## src/rtl/nco_sweep_ctrl.sv

```systemverilog
// Chirp controller that feeds the NCO phase increment. It runs either a one-shot
// up-sweep or a continuous triangle, and holds each step value for a programmable dwell.
module nco_sweep_ctrl #(
    parameter int STEP_SIZE   = 16,
    parameter int DWELL_WIDTH = 16
) (
    input  logic                   clk,
    input  logic                   rst,
    input  logic                   start,
    input  logic                   abort,
    input  logic                   mode,
    input  logic [STEP_SIZE-1:0]   f_start,
    input  logic [STEP_SIZE-1:0]   f_stop,
    input  logic [STEP_SIZE-1:0]   f_inc,
    input  logic [DWELL_WIDTH-1:0] dwell,
    output logic [STEP_SIZE-1:0]   step,
    output logic                   step_upd,
    output logic                   busy,
    output logic                   done
);
    typedef enum logic [1:0] {IDLE, UP, DOWN} state_t;

    state_t                 state_q, state_d;
    logic [STEP_SIZE-1:0]   step_q, step_d, fs_q, fs_d, stop_q, stop_d, inc_q, inc_d;
    logic [DWELL_WIDTH-1:0] dwell_q, dwell_d, cnt_q, cnt_d;
    logic                   mode_q, mode_d, upd_q, upd_d, busy_q, busy_d, done_q, done_d;

    logic [STEP_SIZE:0]     sum, diff;
    logic [STEP_SIZE-1:0]   up_tgt, dn_tgt, tgt;
    logic [DWELL_WIDTH-1:0] dwell_in_eff;
    logic                   expire, move;

    // Carry/borrow out of the extra MSB means the walk left the range, so clamp to the end point.
    assign sum    = {1'b0, step_q} + {1'b0, inc_q};
    assign diff   = {1'b0, step_q} - {1'b0, inc_q};
    assign up_tgt = (sum[STEP_SIZE] || (sum[STEP_SIZE-1:0] >= stop_q)) ? stop_q : sum[STEP_SIZE-1:0];
    assign dn_tgt = (diff[STEP_SIZE] || (diff[STEP_SIZE-1:0] <= fs_q)) ? fs_q : diff[STEP_SIZE-1:0];

    assign dwell_in_eff = (dwell == '0) ? DWELL_WIDTH'(1) : dwell;
    assign expire       = (cnt_q == '0);

    always_comb begin
        state_d = state_q;
        step_d  = step_q;
        fs_d    = fs_q;
        stop_d  = stop_q;
        inc_d   = inc_q;
        mode_d  = mode_q;
        dwell_d = dwell_q;
        cnt_d   = cnt_q;
        busy_d  = busy_q;
        upd_d   = 1'b0;
        done_d  = 1'b0;
        tgt     = step_q;
        move    = 1'b0;

        if (abort) begin
            state_d = IDLE;
            busy_d  = 1'b0;
            step_d  = '0;
            upd_d   = (step_q != '0);
            cnt_d   = '0;
        end else begin
            unique case (state_q)
                IDLE: begin
                    if (start) begin
                        fs_d    = f_start;
                        stop_d  = (f_stop > f_start) ? f_stop : f_start;
                        inc_d   = f_inc;
                        mode_d  = mode;
                        dwell_d = dwell_in_eff;
                        cnt_d   = dwell_in_eff - DWELL_WIDTH'(1);
                        step_d  = f_start;
                        upd_d   = 1'b1;
                        busy_d  = 1'b1;
                        state_d = UP;
                    end
                end
                UP: begin
                    if (expire) begin
                        move = 1'b1;
                        if (step_q == stop_q) begin
                            if (!mode_q) begin
                                move    = 1'b0;
                                state_d = IDLE;
                                busy_d  = 1'b0;
                                done_d  = 1'b1;
                            end else begin
                                state_d = DOWN;
                                tgt     = dn_tgt;
                            end
                        end else begin
                            tgt = up_tgt;
                        end
                    end
                end
                DOWN: begin
                    if (expire) begin
                        move = 1'b1;
                        if (step_q == fs_q) begin
                            state_d = UP;
                            tgt     = up_tgt;
                        end else begin
                            tgt = dn_tgt;
                        end
                    end
                end
                default: state_d = IDLE;
            endcase

            // A turnaround that lands on the same value (degenerate range) reloads without a pulse.
            if (move) begin
                step_d = tgt;
                upd_d  = (tgt != step_q);
                cnt_d  = dwell_q - DWELL_WIDTH'(1);
            end else if (state_q != IDLE && !expire) begin
                cnt_d = cnt_q - DWELL_WIDTH'(1);
            end
        end
    end

    always_ff @(posedge clk or negedge rst) begin
        if (!rst) begin
            state_q <= IDLE;
            step_q  <= '0;
            fs_q    <= '0;
            stop_q  <= '0;
            inc_q   <= '0;
            mode_q  <= 1'b0;
            dwell_q <= '0;
            cnt_q   <= '0;
            upd_q   <= 1'b0;
            busy_q  <= 1'b0;
            done_q  <= 1'b0;
        end else begin
            state_q <= state_d;
            step_q  <= step_d;
            fs_q    <= fs_d;
            stop_q  <= stop_d;
            inc_q   <= inc_d;
            mode_q  <= mode_d;
            dwell_q <= dwell_d;
            cnt_q   <= cnt_d;
            upd_q   <= upd_d;
            busy_q  <= busy_d;
            done_q  <= done_d;
        end
    end

    assign step     = step_q;
    assign step_upd = upd_q;
    assign busy     = busy_q;
    assign done     = done_q;

endmodule

```

## config.mk

```make
export PLATFORM = asap7
export DESIGN_NAME = nco_sweep_ctrl
export DESIGN_NICKNAME = d
export VERILOG_FILES = /design/src/rtl/nco_sweep_ctrl.sv
export SDC_FILE = /design/constraint.sdc
export NUM_CORES = 1
export LEC_CHECK = 0
export ABC_AREA = 0
export BUFFER_PORTS_ARGS = -buffer_cell BUFx2_ASAP7_75t_R
export CAP_MARGIN = 30
export CORE_MARGIN = 1
export CORE_UTILIZATION = 54
export CORNER = WC
export CTS_CLUSTER_DIAMETER = 8
export DETAILED_ROUTE_END_ITERATION = 12
export HOLD_SLACK_MARGIN = 6.0
export MAX_ROUTING_LAYER = M5
export PLACE_DENSITY = 0.75
export SLEW_MARGIN = 20
export SYNTH_ARGS = -nofsm -noshare
export SYNTH_HDL_FRONTEND = slang
export SYNTH_SLANG_ARGS = --single-unit
```

## constraint.sdc

```tcl
# times in ps, capacitances in fF
create_clock -name clk -period 2500 [get_ports clk]
set_input_delay 500 -clock clk [delete_from_list [all_inputs] [get_ports clk]]
set_output_delay 500 -clock clk [all_outputs]
set_load 10 [all_outputs]
```

==> key figures, run 1 <==
Timing
  – # setup viols final: 0
  – Final worst path period need: 1481 ps
  – Final Hold Viols: 0
  – RSZ-0062 raised after global routing: false
  – Final count of pins violating max slew: 0
  – Max Clk Rate: 675 MHz
  – Actual slew at the worst max-slew pin: 232 ps
  – Setup TNS: 0 ps
  – Clock Skew: 11.3 ps
  – Period Utilization, post-route: 59.2%
  – Relative slew slack: 27.3%

Power and ir drop
  – Combinational share of power: 61.4%
  – Peak supply drop: 0.468 mV
  – Pleak: 1610 nW
  – NetSw: 0.0881 mW
  – Clock power frac: 11.4%
  – Net Sw Frac: 46.3%
  – Pwr/cell area: 1150 mW/mm^2
  – Sequential power share: 27.1%
  – P_int: 0.100 mW

Route
  – Via count: 12,700
  – Number of DRC markers in iteration 0: 477
  – Wirelength per Cell: 2.79 um
  – Final wirelength: 4100 um
  – Post-DRT Antenna Nets: 0
  – Vias per cell: 8.64
  – TritonRoute pass-1 iters: 4
  – DRC Markers: 0

Setup path
  – Worst-case reg-to-reg path depth: 23
  – Largest delay share family, worst path: simple AND/OR/NAND/NOR gates
  – Critical R2R Capture: step_upd$_DFF_PN0_
  – Worst-path fanout max: 16
  – CP Cell Sequence: INVx1, NAND2x1, AOI211x1, AO21x1, AO222x2, AO21x1, MAJx2, MAJx2, FAx1, XOR2x2, OR3x1, AOI22x1, AOI211x1, AOI211x1, AND3x2, AO221x1, AND3x1, NOR3x1, OR5x1, AND4x1, AND4x1, AND2x2, NOR2x2
  – Reg-to-Reg Start: step[2]$_DFFE_PN0P_
  – Critical Path Sink Type: flip-flop
  – Cell mode on critical path: AOI211x1
  – CP arrival: 1561 ps
  – Critical Path RT: 2581 ps
  – WP buf/inv: 1
  – End of the critical path: step_upd$_DFF_PN0_
  – Startpoint Class: flip-flop
  – R2R setup slack: 1019 ps
  – Setup crit start: step[2]$_DFFE_PN0P_
  – Crit path largest cell delay: 180 ps
  – Slowest cell on the critical path: DFFASRHQNx1
  – Worst path depth: 23
  – Worst setup path class: flip-flop to flip-flop

Floorplanning
  – Row cnt: 62
  – Initial Util: 54.6%
  – # IOs: 88
  – Die W: 18.9 um
  – Core area: 281 um^2
  – Die height: 18.9 um
  – Die footprint: 355 um^2

Logic synthesis
  – Post-Syn Area: 153 um^2
  – Most numerous cell in the Yosys netlist: AO21x1
  – Average size of a mapped cell: 0.127 um^2
  – Synth Warn #: 1
  – Top-area cell type share of the netlist area: 25.2%
  – Post-synth top area cell: DFFASRHQNx1
  – Cells after Synth: 1,206
  – Asr flop ratio synth: 100%
  – Synth cell count leaders: 115 x AO21x1, 102 x DFFASRHQNx1, 99 x INVx1
  – Largest cells by area after synthesis: DFFASRHQNx1 25%, XNOR2x2 7.1%, AO21x1 6.6%
  – Register area share after synthesis: 25.2%
  – Ys flop type: DFFASRHQNx1
  – Synth cell types: 50
  – #FFs+latches synth: 102

Cells and area
  – P&R area growth vs syn: 7.79%
  – Diodes inserted: 0
  – Fin nets: 1,413
  – Ratio of cells with drive above 1 in the final layout: 34.2%
  – Fillers: 1,557
  – Final core utilization: 58.8%

CTS
  – Htree depth: 3
  – CTS root buf: BUFx4
  – Clock-pin slew on the worst setup and hold paths: 54 ps
  – Worst skew pair latency: 108 ps
  – CTS sink count: 102
  – CTS tree: done
  – CTS Buffer Depth: 2
  – Post-CTS setup buffer count: 0
  – Cts hold-fix bufs: 0
  – CTS resizes: 0
  – Num CTS Buffers: 9

Global routing
  – Number of global-route vias before repair: 11,100
  – Overall fraction of global-route tracks in use: 17.8%
  – Global-route wire length before repair: 6120 um
  – Total gr overflow: 0
  – Largest net degree at the start of global routing: 62

Outcome
  – Outcome: completed

Placed design
  – GPL Wtd Cong: 0.744
  – DPL Wire Length: 3090 um
  – I/O Buffers: 87

Job
  – Maxcap violations: 0

Hold path
  – Hold WC Path Type: flip-flop to flip-flop
## layout by cell type, fill, tap and decap left out, drive strengths merged, types with 33 or more instances in the layout
cell and n:
AO21 115, DFFASRHQN 102, AND3 69, OR3 46, XNOR2 71, OA211 43, TIEHI 102, INV 104
NAND2 80, BUF 115, XOR2 35, NOR2 53, AND2 48, MAJ 33, OA21 41, AND4 34
## per-layer routing
metal	global-route usage [%]	routed length, um
M6	-	0
M3	27.8	2000
M4	3.37	543
M2	32.2	1430
M7	-	0
M5	2.96	114
## sequential cells by signal, summed over array words and instances (netlist names)
signal / flops
state_q: 2
inc_q: 16
fs_q: 16
step: 16
stop_q: 16
busy: 1
done: 1
step_upd: 1
dwell_q: 16
cnt_q: 16
mode_q: 1
## worst reg2reg max path, stage delays in order (launching register included)
cell         delay (ps)
DFFASRHQNx1         180
INVx1                64
NAND2x1              41
AOI211x1             50
AO21x1               56
AO222x2              68
AO21x1               38
MAJx2                44
MAJx2                46
FAx1                134
XOR2x2               77
OR3x1                52
AOI22x1              24
AOI211x1             31
AOI211x1             51
AND3x2               67
AO221x1             132
AND3x1               78
NOR3x1               32
OR5x1                82
AND4x1               34
AND4x1               25
AND2x2               33
NOR2x2               15
## area by class of cell
class,count,area [um^2],area share [%]
clock buffer,9,0.919,0.556
sequential,102,38.7,23.4
tap,124,3.62,2.19
inverter,100,4.40,2.66
multi-input combinational,920,104,62.7
clock inverter,7,1.40,0.847
tie,102,4.46,2.70
timing repair buffer,106,8.14,4.92
## cell families (layout without fill, tap and decap cells)
family	after synthesis	in the layout	synth area share, %
AND/OR/NAND/NOR	422	422	25.9
AO/OA/AOI/OAI	356	356	27.4
buffers and inverters	183	222	7.15
XOR/XNOR	106	106	11.1
flip-flops	102	102	25.2
adder cells (fa/ha/maj)	36	36	3.22
other	1	102	0.0285
## power groups by stage
stage,Sequential (mW),Combinational [mW],Clock [mW]
6_report,0.0516,0.117,0.0218
5_1_grt,0.0521,0.120,0.0231
4_1_cts,0.0512,0.115,0.0220
3_5_place_dp,0.0521,0.114,0
3_3_place_gp,0.0520,0.112,0
2_1_floorplan,0.0466,0.105,0
## through the flow
step / hold slack, ps / instance area (um^2) / power [mW] / std cells / setup slack [ps]
2_1_floorplan: 82.1 / 158 / 0.152 / 1307 / 1178
6_report: 88.2 / 165 / 0.190 / 1470 / 1019
4_1_cts: 88.3 / 165 / 0.188 / 1468 / 1047
5_1_grt: 91.1 / 165 / 0.195 / 1470 / 992
3_3_place_gp: 87.3 / 162 / 0.165 / 1446 / 1060
3_5_place_dp: 87.5 / 163 / 0.166 / 1452 / 1058
## how the worst min path moves through the flow
stage	startpoint	endpoint	slack, ps	depth (start not counted)
floorplan	cnt_q[11]$_DFFE_PN0P_	cnt_q[11]$_DFFE_PN0P_	82	1
global placement	cnt_q[8]$_DFFE_PN0P_	cnt_q[8]$_DFFE_PN0P_	87	1
detailed placement	cnt_q[11]$_DFFE_PN0P_	cnt_q[11]$_DFFE_PN0P_	88	1
CTS	cnt_q[11]$_DFFE_PN0P_	cnt_q[11]$_DFFE_PN0P_	88	1
global route	cnt_q[12]$_DFFE_PN0P_	cnt_q[12]$_DFFE_PN0P_	91	1
finish	cnt_q[12]$_DFFE_PN0P_	cnt_q[12]$_DFFE_PN0P_	88	1
Note: power is estimated with default switching activity, not from simulation.
==> run 2: changes to the inputs <==
==> constraint.sdc (replaced) <==
# times in ps, capacitances in fF
create_clock -name clk -period 1490 [get_ports clk]
set_input_delay 298 -clock clk [delete_from_list [all_inputs] [get_ports clk]]
set_output_delay 298 -clock clk [all_outputs]
set_load 10 [all_outputs]
==> run 2 against run 1 <==
Net effect: sequential cell count is the same; sequential share of layout area shrank 0.12 points; combinational power up 68%; hold slack lost 0.27 ps; die area stayed put; via count barely moved; clock power rose by 80%; first-iteration DRC count is 14% lower; sequential power increased by 63%; register-to-register slack worse by 970 ps; clock skew decreased by 0.12 ps; largest power group unchanged.
==> key figures, run 2 (synthesis results as in run 1) <==
Outcome
  – Outcome: completed

Timing
  – Clock Skew: 11.2 ps
  – Final hold slack: 87.9 ps
  – RSZ-0062 raised after global routing: false
  – Final worst path period need: 1444 ps
  – Setup TNS: 0 ps
  – Final count of pins violating max slew: 0
  – Max Clk Rate: 693 MHz
  – Setup ws final: 46.4 ps
  – Final Hold Viols: 0
  – Relative slew slack: 27.3%
  – Actual slew at the worst max-slew pin: 233 ps
  – # setup viols final: 0
  – Period Utilization, post-route: 96.9%

Setup path
  – Startpoint Class: flip-flop
  – Critical Path Sink Type: flip-flop
  – CP Cell Sequence: INVx1, OA211x2, AOI211x1, AO21x1, AO222x2, AO21x1, MAJx2, MAJx2, FAx1, XOR2x2, OR3x1, AOI22x1, AOI211x1, AOI211x1, AND3x2, AO221x1, AND3x1, NOR3x1, OR5x1, AND4x1, AND4x1, AND2x2, NOR2x2
  – Worst setup path class: flip-flop to flip-flop
  – Worst-case reg-to-reg path depth: 23
  – Largest delay share family, worst path: compound AO/OA/AOI/OAI gates
  – Critical Path RT: 1575 ps
  – CP arrival: 1528 ps
  – Worst-path fanout max: 16
  – Reg-to-Reg Start: inc_q[1]$_DFFE_PN0P_
  – Cell mode on critical path: AOI211x1
  – Crit path largest cell delay: 139 ps
  – Setup crit start: inc_q[1]$_DFFE_PN0P_
  – Slowest cell on the critical path: DFFASRHQNx1
  – R2R setup slack: 46 ps
  – Critical R2R Capture: step_upd$_DFF_PN0_
  – WP buf/inv: 1

Global routing
  – Global-route wire length before repair: 6110 um
  – Total gr overflow: 0
  – Overall fraction of global-route tracks in use: 17.8%
  – Largest net degree at the start of global routing: 69
  – Number of global-route vias before repair: 11,000

Power and ir drop
  – Sequential power share: 26.2%
  – P_int: 0.171 mW
  – Net Sw Frac: 46.2%
  – Combinational share of power: 61.5%
  – NetSw: 0.148 mW
  – Pwr/cell area: 1930 mW/mm^2
  – Pleak: 1630 nW
  – Peak supply drop: 0.750 mV
  – Clock power frac: 12.2%

Placed design
  – GPL Wtd Cong: 0.742
  – Pre-CTS setup slack: 89.4 ps
  – I/O Buffers: 87
  – DPL Wire Length: 3080 um
  – Dpl cell area: 163 um^2

CTS
  – CTS root buf: BUFx4
  – Worst skew pair latency: 110 ps
  – CTS Buffer Depth: 2
  – Htree depth: 3
  – CTS sink count: 102
  – Cts hold-fix bufs: 0
  – CTS tree: done
  – CTS resizes: 0
  – Num CTS Buffers: 9
  – Clock-pin slew on the worst setup and hold paths: 52 ps
  – Post-CTS setup buffer count: 0

Cells and area
  – Post-Layout Inst Area: 166 um^2
  – Multi-input logic area: 104 um^2
  – Fillers: 1,547
  – Fin nets: 1,423
  – P&R area growth vs syn: 8.35%
  – FF+latch area: 38.7 um^2
  – Ratio of cells with drive above 1 in the final layout: 34.7%
  – Final core utilization: 59.1%
  – Most frequent cells in the layout: 114 x AO21x1, 105 x BUFx2, 102 x DFFASRHQNx1, 102 x TIEHIx1, 98 x INVx1
  – Leading cell type in the layout, fill and taps excluded: AO21x1
  – Diodes inserted: 0

Job
  – Maxcap violations: 0

Floorplanning
  – Row cnt: 62
  – # IOs: 88
  – Die height: 18.9 um
  – Initial Util: 54.6%
  – Die W: 18.9 um
  – Core area: 281 um^2
  – Die footprint: 355 um^2

Route
  – TritonRoute pass-1 iters: 4
  – M4 WL: 552 um
  – DRT M2 WL: 1420 um
  – Final wirelength: 4070 um
  – Via count: 12,700
  – M3 wire len: 1980 um
  – Post-DRT Antenna Nets: 0
  – DRC Markers: 0
  – Vias per cell: 8.58
  – Number of DRC markers in iteration 0: 408
  – Wirelength per Cell: 2.75 um

Hold path
  – Hold Startpoint: cnt_q[12]$_DFFE_PN0P_
  – Worst hold endpoint: cnt_q[12]$_DFFE_PN0P_
  – Hold WC Path Type: flip-flop to flip-flop
  – Hold path cells: 1
==> run 2: power by group through the flow <==
stage	registers [mW]	logic (mW)	clock network, mW
floorplan	0.0780	0.175	0
global placement	0.0850	0.190	0
detailed placement	0.0852	0.193	0
CTS	0.0836	0.194	0.0393
global route	0.0850	0.203	0.0414
finish	0.0842	0.197	0.0393
==> run 2: stage by stage <==
stage                     std cells  total power, mW
after floorplan                1307            0.253
after global placement         1458            0.275
after detailed placement       1462            0.278
after CTS                      1478            0.317
after global routing           1480            0.330
final                          1480            0.321
==> run 2: layer usage <==
layer  up-vias  part of all wire, %  GRT usage, %
M1        4518                    -             -
M2        6900                   35          32.2
M3        1164                   49          27.8
M4         118                   14          3.13
M5           0                  2.8          3.10
M6           0                    0             -
M7           -                    0             -
==> run 2: worst max path at each step <==
| stage | end | depth (start not counted) |
|---|---|---|
| finish | step_upd$_DFF_PN0_ | 23 |
| CTS | step_upd$_DFF_PN0_ | 23 |
| global route | step_upd$_DFF_PN0_ | 23 |
| global placement | step_upd$_DFF_PN0_ | 23 |
| floorplan | step_upd$_DFF_PN0_ | 26 |
| detailed placement | step_upd$_DFF_PN0_ | 23 |
==> run 2: cell type report <==
| cell class | instances | area share, % |
|---|---|---|
| sequential | 102 | 23.3 |
| clock inverter | 6 | 0.790 |
| inverter | 100 | 2.65 |
| timing repair buffer | 116 | 5.35 |
| tie | 102 | 2.68 |
| clock buffer | 10 | 0.675 |
| tap | 124 | 2.18 |
| multi-input combinational | 920 | 62.4 |
==> run 3: changes to the inputs <==
--- a/config.mk
+++ b/config.mk
@@ -15,7 +15,7 @@
 export DETAILED_ROUTE_END_ITERATION = 12
 export HOLD_SLACK_MARGIN = 6.0
 export MAX_ROUTING_LAYER = M5
-export PLACE_DENSITY = 0.75
+export PLACE_DENSITY = 0.81
 export SLEW_MARGIN = 20
 export SYNTH_ARGS = -nofsm -noshare
 export SYNTH_HDL_FRONTEND = slang
==> run 3 against run 2 <==
Net effect: critical path depth is the same; sequential share of layout area about the same; die area stayed put; fmax increased by 4.0%; hold slack improved by 0.71 ps; critical endpoint unchanged; largest cell class unchanged; highest routed layer unchanged.
==> key figures, run 3 (synthesis results as in run 1) <==
Outcome
  – Outcome: completed

Cells and area
  – Diodes inserted: 0
  – Ratio of cells with drive above 1 in the final layout: 34.7%
  – Fillers: 1,507
  – Fin nets: 1,424
  – P&R area growth vs syn: 8.43%
  – Most frequent cells in the layout: 114 x AO21x1, 105 x BUFx2, 102 x DFFASRHQNx1, 102 x TIEHIx1, 98 x INVx1
  – Leading cell type in the layout, fill and taps excluded: AO21x1

Route
  – M4 WL: 572 um
  – DRT M2 WL: 1290 um
  – TritonRoute pass-1 iters: 5
  – Via count: 12,800
  – Final wirelength: 4090 um
  – Post-DRT Antenna Nets: 0
  – M3 wire len: 2100 um
  – Vias per cell: 8.62
  – DRC Markers: 0
  – Wirelength per Cell: 2.76 um
  – Number of DRC markers in iteration 0: 432

Job
  – Maxcap violations: 0

Setup path
  – Crit path largest cell delay: 138 ps
  – Critical Path RT: 1571 ps
  – Critical Path Sink Type: flip-flop
  – Slowest cell on the critical path: DFFASRHQNx1
  – CP Cell Sequence: INVx1, OA211x2, AOI211x1, AO21x1, AO222x2, AO21x1, MAJx2, MAJx2, FAx1, XOR2x2, OR3x1, AOI22x1, AOI211x1, AOI211x1, AND3x2, AO221x1, AND3x1, NOR3x1, OR5x1, AND4x1, AND4x1, AND2x2, NOR2x2
  – Worst-path fanout max: 16
  – Largest delay share family, worst path: compound AO/OA/AOI/OAI gates
  – Cell mode on critical path: AOI211x1
  – Startpoint Class: flip-flop
  – CP arrival: 1469 ps
  – WP buf/inv: 1
  – Worst setup path class: flip-flop to flip-flop

Power and ir drop
  – Pleak: 1640 nW
  – Pwr/cell area: 1940 mW/mm^2
  – Peak supply drop: 0.664 mV

Global routing
  – Total gr overflow: 0
  – Number of global-route vias before repair: 11,200
  – Largest net degree at the start of global routing: 62
  – Global-route wire length before repair: 6130 um
  – Overall fraction of global-route tracks in use: 17.6%

CTS
  – Num CTS Buffers: 9
  – CTS resizes: 0
  – CTS root buf: BUFx4
  – Worst skew pair latency: 106 ps
  – Post-CTS setup buffer count: 0
  – CTS sink count: 102
  – Clock-pin slew on the worst setup and hold paths: 49 ps
  – CTS tree: done
  – Htree depth: 3
  – Cts hold-fix bufs: 0
  – CTS Buffer Depth: 2

Hold path
  – Hold WC Path Type: flip-flop to flip-flop

Timing
  – Actual slew at the worst max-slew pin: 250 ps
  – # setup viols final: 0
  – Clock Skew: 9.37 ps
  – Max Clk Rate: 721 MHz
  – RSZ-0062 raised after global routing: false
  – Final hold slack: 88.6 ps
  – Final Hold Viols: 0
  – Period Utilization, post-route: 93.1%
  – Relative slew slack: 21.8%
  – Setup TNS: 0 ps
  – Final count of pins violating max slew: 0
  – Final worst path period need: 1388 ps

Placed design
  – I/O Buffers: 87
  – GPL Wtd Cong: 0.754
  – DPL Wire Length: 3080 um

Floorplanning
  – Initial Util: 54.6%
  – Core area: 281 um^2
  – # IOs: 88
  – Die height: 18.9 um
  – Die footprint: 355 um^2
  – Row cnt: 62
  – Die W: 18.9 um
## run 3: report_power, final
part / internal (mW) / leakage (nW) / total (mW) / switching [mW]
registers: 0.0654 / 233 / 0.0845 / 0.0189
logic: 0.0929 / 1380 / 0.199 / 0.104
clock network: 0.0150 / 31.8 / 0.0391 / 0.0240
total: 0.173 / 1640 / 0.322 / 0.147
## run 3: metal layers
| layer | global-route usage [%] | vias up | share of wire [%] |
|---|---|---|---|
| M1 | - | 4519 | - |
| M2 | 30.3 | 6937 | 32 |
| M3 | 29.4 | 1185 | 51 |
| M4 | 2.90 | 132 | 14 |
| M5 | 2.56 | 0 | 2.9 |
| M6 | - | 0 | 0 |
| M7 | - | - | 0 |
## run 3: cell type report
type	instances	area, um^2	area share, %
multi-input cells	920	104	62.4
inverters	100	4.40	2.65
repair buffers	117	9.40	5.65
flip-flops and latches	102	38.7	23.2
tie cells	102	4.46	2.68
well taps	124	3.62	2.17
clock buffers	12	1.40	0.842
clock inverters	4	0.642	0.386
## run 3: through the flow
stage	power, mW	setup slack, ps	utilization (%)	instances	area [um^2]
final	0.322	102	59.2	1481	166
after floorplan	0.253	168	-	1307	158
after detailed placement	0.278	118	58.1	1461	163
after CTS	0.316	109	58.9	1477	165
after global placement	0.275	144	58.0	1457	163
after global routing	0.329	78.5	59.2	1481	166
## run 3: worst paths after layout
| kind | start | to | slack (ps) | cells after the start |
|---|---|---|---|---|
| min in group asynchronous | rst | done$_DFF_PN0_ | 180 | 1 |
| min reg2reg | cnt_q[6]$_DFFE_PN0P_ | cnt_q[6]$_DFFE_PN0P_ | 89 | 1 |
| max | inc_q[1]$_DFFE_PN0P_ | step_upd$_DFF_PN0_ | 102 | 23 |
| min | cnt_q[6]$_DFFE_PN0P_ | cnt_q[6]$_DFFE_PN0P_ | 89 | 1 |
| max reg2reg | inc_q[1]$_DFFE_PN0P_ | step_upd$_DFF_PN0_ | 102 | 23 |
| max in group asynchronous | rst | step[7]$_DFFE_PN0P_ | 1122 | 3 |
